<file path="src/rtl/pipe_stage_reg_pkg.sv">
`default_nettype none
// +----------------------------------------------------------------------------+
// | pipe_pkg : shared widths, control-bit indices and entry type for           |
// |            the inter-stage pipeline register.                              |
// | Revision : 1.0                                                             |
// +----------------------------------------------------------------------------+
package pipe_pkg;

  localparam int DEFAULT_CTRL_W = 4;
  localparam int DEFAULT_DATA_W = 65;
  localparam int DEFAULT_ADDR_W = 5;

  localparam int CTRL_REGWRITE = 0;
  localparam int CTRL_MEMWRITE = 1;
  localparam int CTRL_MEMREAD  = 2;
  localparam int CTRL_MEMTOREG = 3;

  typedef struct packed {
    logic [DEFAULT_CTRL_W-1:0] ctrl;
    logic [DEFAULT_DATA_W-1:0] data;
    logic [DEFAULT_ADDR_W-1:0] rd;
  } pipe_entry_t;

endpackage
`default_nettype wire

</file>
<file path="src/rtl/pipe_stage_reg_if.sv">
`default_nettype none
// +----------------------------------------------------------------------------+
// | pipe_stage_reg_if : upstream/downstream handshake, hazard controls and     |
// |                     payload of one pipeline stage register.                |
// | Revision : 1.0                                                             |
// +----------------------------------------------------------------------------+
interface pipe_stage_reg_if
  import pipe_pkg::*;
#(
  parameter int CTRL_W = DEFAULT_CTRL_W,
  parameter int DATA_W = DEFAULT_DATA_W,
  parameter int ADDR_W = DEFAULT_ADDR_W
) ();

  logic              valid_i;
  logic              ready_o;
  logic [CTRL_W-1:0] ctrl_i;
  logic [DATA_W-1:0] data_i;
  logic [ADDR_W-1:0] rd_i;
  logic              stall_i;
  logic              flush_i;
  logic              valid_o;
  logic              ready_i;
  logic [CTRL_W-1:0] ctrl_o;
  logic [DATA_W-1:0] data_o;
  logic [ADDR_W-1:0] rd_o;

  // Environment side: drives upstream entry, hazard controls and downstream ready
  modport master (
    output valid_i, ctrl_i, data_i, rd_i, stall_i, flush_i, ready_i,
    input  ready_o, valid_o, ctrl_o, data_o, rd_o
  );

  modport slave (
    input  valid_i, ctrl_i, data_i, rd_i, stall_i, flush_i, ready_i,
    output ready_o, valid_o, ctrl_o, data_o, rd_o
  );

endinterface
`default_nettype wire

</file>
<file path="src/rtl/pipe_stage_reg_skid_slot.sv">
`default_nettype none
// +----------------------------------------------------------------------------+
// | pipe_skid_slot : one entry holding register; load wins over clear, clear   |
// |                  drops valid and zeroes the control field only.           |
// | Revision : 1.0                                                             |
// +----------------------------------------------------------------------------+
module pipe_skid_slot
  import pipe_pkg::*;
#(
  parameter int CTRL_W    = DEFAULT_CTRL_W,
  parameter int PAYLOAD_W = DEFAULT_DATA_W + DEFAULT_ADDR_W
) (
  input  wire logic                        clk_i,
  input  wire logic                        rst_i,
  input  wire logic                        load_i,
  input  wire logic                        clear_i,
  input  wire logic [CTRL_W+PAYLOAD_W-1:0] entry_i,
  output logic                             valid_o,
  output logic [CTRL_W+PAYLOAD_W-1:0]      entry_o
);

  localparam int c_ENTRY_W = CTRL_W + PAYLOAD_W;

  logic                 valid_q, valid_d;
  logic [c_ENTRY_W-1:0] entry_q, entry_d;

  always_comb begin
    valid_d = valid_q;
    entry_d = entry_q;
    if (load_i) begin
      valid_d = 1'b1;
      entry_d = entry_i;
    end else if (clear_i) begin
      // Payload is kept so downstream sees the last value; control must not leak
      valid_d = 1'b0;
      entry_d[c_ENTRY_W-1 -: CTRL_W] = '0;
    end
  end

  always_ff @(posedge clk_i) begin
    if (rst_i) begin
      valid_q <= 1'b0;
      entry_q <= '0;
    end else begin
      valid_q <= valid_d;
      entry_q <= entry_d;
    end
  end

  assign valid_o = valid_q;
  assign entry_o = entry_q;

endmodule
`default_nettype wire

</file>
<file path="src/rtl/pipe_stage_reg.sv">
`default_nettype none
// +----------------------------------------------------------------------------+
// | pipe_stage_reg : inter-stage pipeline register with valid/ready, stall,    |
// |                  flush-to-bubble; PIPE_SKID_EN adds a 2-entry skid buffer.  |
// | Revision : 1.0                                                             |
// +----------------------------------------------------------------------------+
module pipe_stage_reg
  import pipe_pkg::*;
#(
  parameter int CTRL_W = DEFAULT_CTRL_W,
  parameter int DATA_W = DEFAULT_DATA_W,
  parameter int ADDR_W = DEFAULT_ADDR_W
) (
  input  wire logic       clk_i,
  input  wire logic       rst_i,
  pipe_stage_reg_if.slave bus
);

  localparam int c_ENTRY_W = CTRL_W + DATA_W + ADDR_W;

  logic                 w_ready;
  logic                 w_accept;
  logic                 w_drain;
  logic                 w_main_load;
  logic                 w_main_clear;
  logic                 w_main_valid;
  logic [c_ENTRY_W-1:0] w_in_entry;
  logic [c_ENTRY_W-1:0] w_main_src;
  logic [c_ENTRY_W-1:0] w_main_entry;

  assign w_in_entry = {bus.ctrl_i, bus.data_i, bus.rd_i};

`ifdef PIPE_SKID_EN
  logic                 ready_q, ready_d;
  logic                 w_skid_load;
  logic                 w_skid_clear;
  logic                 w_skid_valid;
  logic [c_ENTRY_W-1:0] w_skid_entry;

  always_comb begin
    w_ready      = ready_q & ~bus.stall_i & ~bus.flush_i;
    w_accept     = bus.valid_i & w_ready;
    w_drain      = w_main_valid & bus.ready_i & ~bus.stall_i;
    w_main_load  = 1'b0;
    w_main_clear = 1'b0;
    w_main_src   = w_in_entry;
    w_skid_load  = 1'b0;
    w_skid_clear = 1'b0;
    if (bus.flush_i) begin
      w_main_clear = 1'b1;
      w_skid_clear = 1'b1;
    end else if (!bus.stall_i) begin
      if (w_skid_valid) begin
        // Skid occupied means ready was low, so only a drain can happen here
        if (w_drain) begin
          w_main_load  = 1'b1;
          w_main_src   = w_skid_entry;
          w_skid_clear = 1'b1;
        end
      end else if (w_main_valid && !w_drain) begin
        w_skid_load = w_accept;
      end else if (w_accept) begin
        w_main_load = 1'b1;
      end else begin
        w_main_clear = w_drain;
      end
    end
    ready_d = ~(w_skid_load | (w_skid_valid & ~w_skid_clear));
  end

  always_ff @(posedge clk_i) begin
    if (rst_i) begin
      ready_q <= 1'b1;
    end else begin
      ready_q <= ready_d;
    end
  end

  pipe_skid_slot #(
    .CTRL_W    (CTRL_W),
    .PAYLOAD_W (DATA_W + ADDR_W)
  ) u_skid (
    .clk_i   (clk_i),
    .rst_i   (rst_i),
    .load_i  (w_skid_load),
    .clear_i (w_skid_clear),
    .entry_i (w_in_entry),
    .valid_o (w_skid_valid),
    .entry_o (w_skid_entry)
  );
`else
  always_comb begin
    w_ready      = ~bus.stall_i & ~bus.flush_i & (~w_main_valid | bus.ready_i);
    w_accept     = bus.valid_i & w_ready;
    w_drain      = w_main_valid & bus.ready_i & ~bus.stall_i;
    w_main_src   = w_in_entry;
    w_main_load  = w_accept;
    w_main_clear = bus.flush_i | (w_drain & ~w_accept);
  end
`endif

  pipe_skid_slot #(
    .CTRL_W    (CTRL_W),
    .PAYLOAD_W (DATA_W + ADDR_W)
  ) u_main (
    .clk_i   (clk_i),
    .rst_i   (rst_i),
    .load_i  (w_main_load),
    .clear_i (w_main_clear),
    .entry_i (w_main_src),
    .valid_o (w_main_valid),
    .entry_o (w_main_entry)
  );

  assign bus.ready_o = w_ready;
  assign bus.valid_o = w_main_valid;
  assign {bus.ctrl_o, bus.data_o, bus.rd_o} = w_main_entry;

endmodule
`default_nettype wire

</file>
<file path="src/flat_wrapper.sv">
// flat-port wrapper written by rule: the top's interface ports become plain ports
module pipe_stage_reg_flat import pipe_pkg::*;
#(
  parameter int CTRL_W = DEFAULT_CTRL_W,
  parameter int DATA_W = DEFAULT_DATA_W,
  parameter int ADDR_W = DEFAULT_ADDR_W
)
  (clk_i, rst_i, bus_valid_i, bus_ctrl_i, bus_data_i, bus_rd_i, bus_stall_i, bus_flush_i, bus_ready_i, bus_ready_o, bus_valid_o, bus_ctrl_o, bus_data_o, bus_rd_o);
  pipe_stage_reg_if #(.CTRL_W(CTRL_W), .DATA_W(DATA_W), .ADDR_W(ADDR_W)) bus_i ();
  input  wire logic clk_i;
  input  wire logic rst_i;
  input wire logic [$bits(bus_i.valid_i)-1:0] bus_valid_i;
  input wire logic [$bits(bus_i.ctrl_i)-1:0] bus_ctrl_i;
  input wire logic [$bits(bus_i.data_i)-1:0] bus_data_i;
  input wire logic [$bits(bus_i.rd_i)-1:0] bus_rd_i;
  input wire logic [$bits(bus_i.stall_i)-1:0] bus_stall_i;
  input wire logic [$bits(bus_i.flush_i)-1:0] bus_flush_i;
  input wire logic [$bits(bus_i.ready_i)-1:0] bus_ready_i;
  output wire logic [$bits(bus_i.ready_o)-1:0] bus_ready_o;
  output wire logic [$bits(bus_i.valid_o)-1:0] bus_valid_o;
  output wire logic [$bits(bus_i.ctrl_o)-1:0] bus_ctrl_o;
  output wire logic [$bits(bus_i.data_o)-1:0] bus_data_o;
  output wire logic [$bits(bus_i.rd_o)-1:0] bus_rd_o;
  assign bus_i.valid_i = bus_valid_i;
  assign bus_i.ctrl_i = bus_ctrl_i;
  assign bus_i.data_i = bus_data_i;
  assign bus_i.rd_i = bus_rd_i;
  assign bus_i.stall_i = bus_stall_i;
  assign bus_i.flush_i = bus_flush_i;
  assign bus_i.ready_i = bus_ready_i;
  assign bus_ready_o = bus_i.ready_o;
  assign bus_valid_o = bus_i.valid_o;
  assign bus_ctrl_o = bus_i.ctrl_o;
  assign bus_data_o = bus_i.data_o;
  assign bus_rd_o = bus_i.rd_o;
  pipe_stage_reg #(.CTRL_W(CTRL_W), .DATA_W(DATA_W), .ADDR_W(ADDR_W)) u_core (.clk_i(clk_i), .rst_i(rst_i), .bus(bus_i));
endmodule
</file>
<file path="config.mk">
export PLATFORM = asap7
export DESIGN_NAME = pipe_stage_reg_flat
export DESIGN_NICKNAME = d
export VERILOG_FILES = /design/src/rtl/pipe_stage_reg_pkg.sv /design/src/rtl/pipe_stage_reg_if.sv /design/src/rtl/pipe_stage_reg_skid_slot.sv /design/src/rtl/pipe_stage_reg.sv /design/src/flat_wrapper.sv
export SDC_FILE = /design/constraint.sdc
export NUM_CORES = 1
export LEC_CHECK = 0
export BUFFER_PORTS_ARGS = -buffer_cell BUFx2_ASAP7_75t_R
export CAP_MARGIN = 20
export CORE_AREA = 1 1 10.6 11.8
export CORNER = WC
export DETAILED_ROUTE_END_ITERATION = 7
export DIE_AREA = 0 0 11.6 12.8
export PLACE_DENSITY = 0.89
export SETUP_SLACK_MARGIN = 2.0
export SKIP_LAST_GASP = 1
export SLEW_MARGIN = 20
export SYNTH_ARGS = -nofsm -noshare
export SYNTH_HDL_FRONTEND = slang
export SYNTH_HIERARCHICAL = 1
export SYNTH_MINIMUM_KEEP_SIZE = 0
export SYNTH_SLANG_ARGS = --single-unit
export TNS_END_PERCENT = 30
</file>
<file path="constraint.sdc">
# times in ps, capacitances in fF
create_clock -name clk_i -period 510 [get_ports clk_i]
set_clock_uncertainty 20 [all_clocks]
set_input_delay 153 -clock clk_i [delete_from_list [all_inputs] [get_ports clk_i]]
set_output_delay 153 -clock clk_i [all_outputs]
set_load 2 [all_outputs]
</file>
==> impl_metrics.tcl <==
set metrics [dict create \
    root_buffer "BUFx2" \
    relSlewSlack 0.6426 \
    detail_route.first_pass.iterations 2 \
    vias 3475 \
    cp.arrival_ps 308 \
    hold_class "in2reg" \
    final_util 0.6309 \
    status "completed" \
    vdd_ir_drop_max_v 0.001881 \
    num_antenna_cells 0 \
    cts_buffers 9 \
    dr_wl_m3_um 415 \
    via_per_inst 5.363 \
    fin_tns_setup_ps 0 \
    cts_sinks 75 \
    clkTransAtPathRegs_ps 54 \
    grt.overflow.total 0 \
    syn-cell-area_sq_um 49.37 \
    ys_warn_count 34 \
    final_hold_viol_count 0 \
    grt_pass1_vias 3604 \
    setup_ws_ps 29.03 \
    crit_path_max_fanout 3 \
    wl_m4_um 95 \
    p_leak_nw 995.8 \
    clock_path_buffers 2 \
    drt_iter0_drc 45 \
    seq_area_frac_synth 0.4430 \
    syn-instance-count 407 \
    avgSynthCellArea_sq_um 0.1213 \
    ys_types 16 \
    ys_ff_latch 75 \
    grt_usage 0.07839 \
    dieArea_sq_um 148.5 \
    drv_slew 0 \
    max_freq_mhz 2079 \
    multi_input_area_sq_um 21.32 \
    worstSetupPathType "reg2out" \
    fillers 516 \
    cp-start-kind "flop" \
    drive_above_1_share 0.5842 \
    postRouteAntennaNets 0 \
    routabilityCongestion 0.5375 \
    rows 39 \
    htreeDepth 3 \
    pre_cts_ws_ps 45.02 \
    endpoint_kind "output port" \
    power_density_nw_per_um2 4250 \
    die_y_um 12.80 \
    min_period_ps 481.0 \
    fin_nets 645 \
    grt_pass1_wl_um 1517 \
    port_buffers 155 \
    clock_latency_ps 94 \
    grt_max_degree 37 \
    max_cap_violations 0 \
    worst-endpoint-required_ps 337 \
    routedWlPerCell_um 1.449 \
    cpMaxStageDelayCell "DFFHQNx1" \
    critical_path.max_stage_delay_ps 89 \
    synth_fp_nets 487 \
    drt_wl_total_um 939 \
    die_x_um 11.60 \
    dp_hpwl_um 768.4 \
    wl_m2_um 331 \
    tritoncts "built" \
    drc_errors 0 \
    worstPathCellList "INVx1, INVx1, OA21x2, BUFx2" \
    worst-slew-pin-transition_ps 114.4 \
    core_region_area_sq_um 100.6 \
    period_share 0.9431 \
    seq_area_sq_um 21.87 \
    initial_core_util 0.4905 \
    num_io_pins 156 \
    finalSetupViolations 0 \
    area_growth_pct 28.62 \
    path_common_cell "INVx1" \
    rsz0062_at_grt "no" \
]
[what timing repair did]
action | CTS | global route
setup buffers | 0 | 1
resized for setup | 0 | 0
endpoints found under the setup margin | 0 | 1
hold buffers | 0 | 0
[synth_stat cells]
master    count  area, sq um
AO21x1        1      0.08748
BUFx3         5       0.4374
AND2x2       71        6.211
NAND2x1       4       0.3499
BUFx2        10       0.7290
BUFx4f        2       0.2333
OR3x1         4       0.3499
AOI21x1       4       0.4666
OA21x2       72        7.348
DFFHQNx1     75        21.87
INVx2         1      0.05832
INVx1        76        3.324
BUFx12f       2       0.5249
NOR2x1       73        6.386
OA211x2       1       0.1166
BUFx6f        6       0.8748
[sequential cells by signal, indices dropped and copies added (netlist names)]
register,count
u_core/u_main/entry_o,74
u_core/u_main/valid_o,1
[routing by layer]
metal / up-vias / share of wire / global-route usage
M7: - / 0 / 0
M6: 0 / 0 / 0
M5: 0 / 0.10 / 0.05680
M4: 102 / 0.10 / 0.03522
M3: 203 / 0.44 / 0.1500
M2: 1649 / 0.35 / 0.1470
M1: 1521 / - / -
[where the power goes]
| part | leakage [nW] | internal, mW | switching (mW) | total (mW) |
|---|---|---|---|---|
| clock | 27.1 | 0.0400 | 0.0457 | 0.0857 |
| sequential | 194 | 0.142 | 0.00314 | 0.146 |
| combinational | 775 | 0.0206 | 0.0170 | 0.0384 |
| total | 996 | 0.203 | 0.0658 | 0.270 |
[layout make-up]
class | count | share of cell area
clock buffer | 14 | 0.02365
sequential | 75 | 0.3444
tap | 78 | 0.03582
timing repair buffer | 172 | 0.2046
multi-input combinational | 230 | 0.3357
clock inverter | 2 | 0.002296
inverter | 77 | 0.05350
[kinds of logic (layout without fill, tap and decap cells)]
family / Yosys count / in the layout / synth area share
AND/OR/NAND/NOR: 152 / 152 / 0.2693
AO/OA/AOI/OAI: 78 / 78 / 0.1624
buffers and inverters: 102 / 265 / 0.1252
flip-flops: 75 / 75 / 0.4430
[per-stage QoR]
| stage | std cells | power, mW | hold WS [ps] | instance area, sq um |
|---|---|---|---|---|
| after CTS | 647 | 0.2717 | 53.41 | 63.42 |
| final | 648 | 0.2699 | 58.52 | 63.50 |
| after global placement | 631 | 0.1899 | 77.19 | 61.78 |
| after floorplan | 407 | 0.1761 | 73.14 | 49.37 |
| after global routing | 648 | 0.2785 | 45.92 | 63.50 |
| after detailed placement | 631 | 0.1903 | 77.67 | 61.78 |
[cell usage in the layout (no fill, tap or decap)]
| cell | instances |
|---|---|
| BUFx2 | 174 |
| INVx1 | 76 |
| DFFHQNx1 | 75 |
| NOR2x1 | 73 |
| OA21x2 | 72 |
| AND2x2 | 71 |
| BUFx6f | 6 |
| NAND2x1 | 4 |
| OR3x1 | 4 |
| AOI21x1 | 4 |
| INVx3 | 3 |
| BUFx10 | 3 |
| BUFx4f | 2 |
| OA211x2 | 1 |
| AO21x1 | 1 |
| BUFx3 | 1 |
[worst max-delay path, delay by kind of cell, from the launching register on]
| family | cells | cell delay, ps |
|---|---|---|
| DFF | 1 | 89 |
| buffers and inverters | 3 | 86 |
| AOI/OAI and AO/OA | 1 | 38 |
[final timing paths]
path | startpoint | to | slack [ps] | cells past startpoint
max | u_core/u_main/valid_o | bus_ready_o | 29 | 4
min | rst_i | u_core/u_main/entry_o[71] | 59 | 2
max reg2reg | u_core/u_main/valid_o | u_core/u_main/entry_o[64] | 113 | 7
min reg2reg | u_core/u_main/entry_o[71] | u_core/u_main/entry_o[71] | 78 | 2
Power figures use the tool's default switching activity.
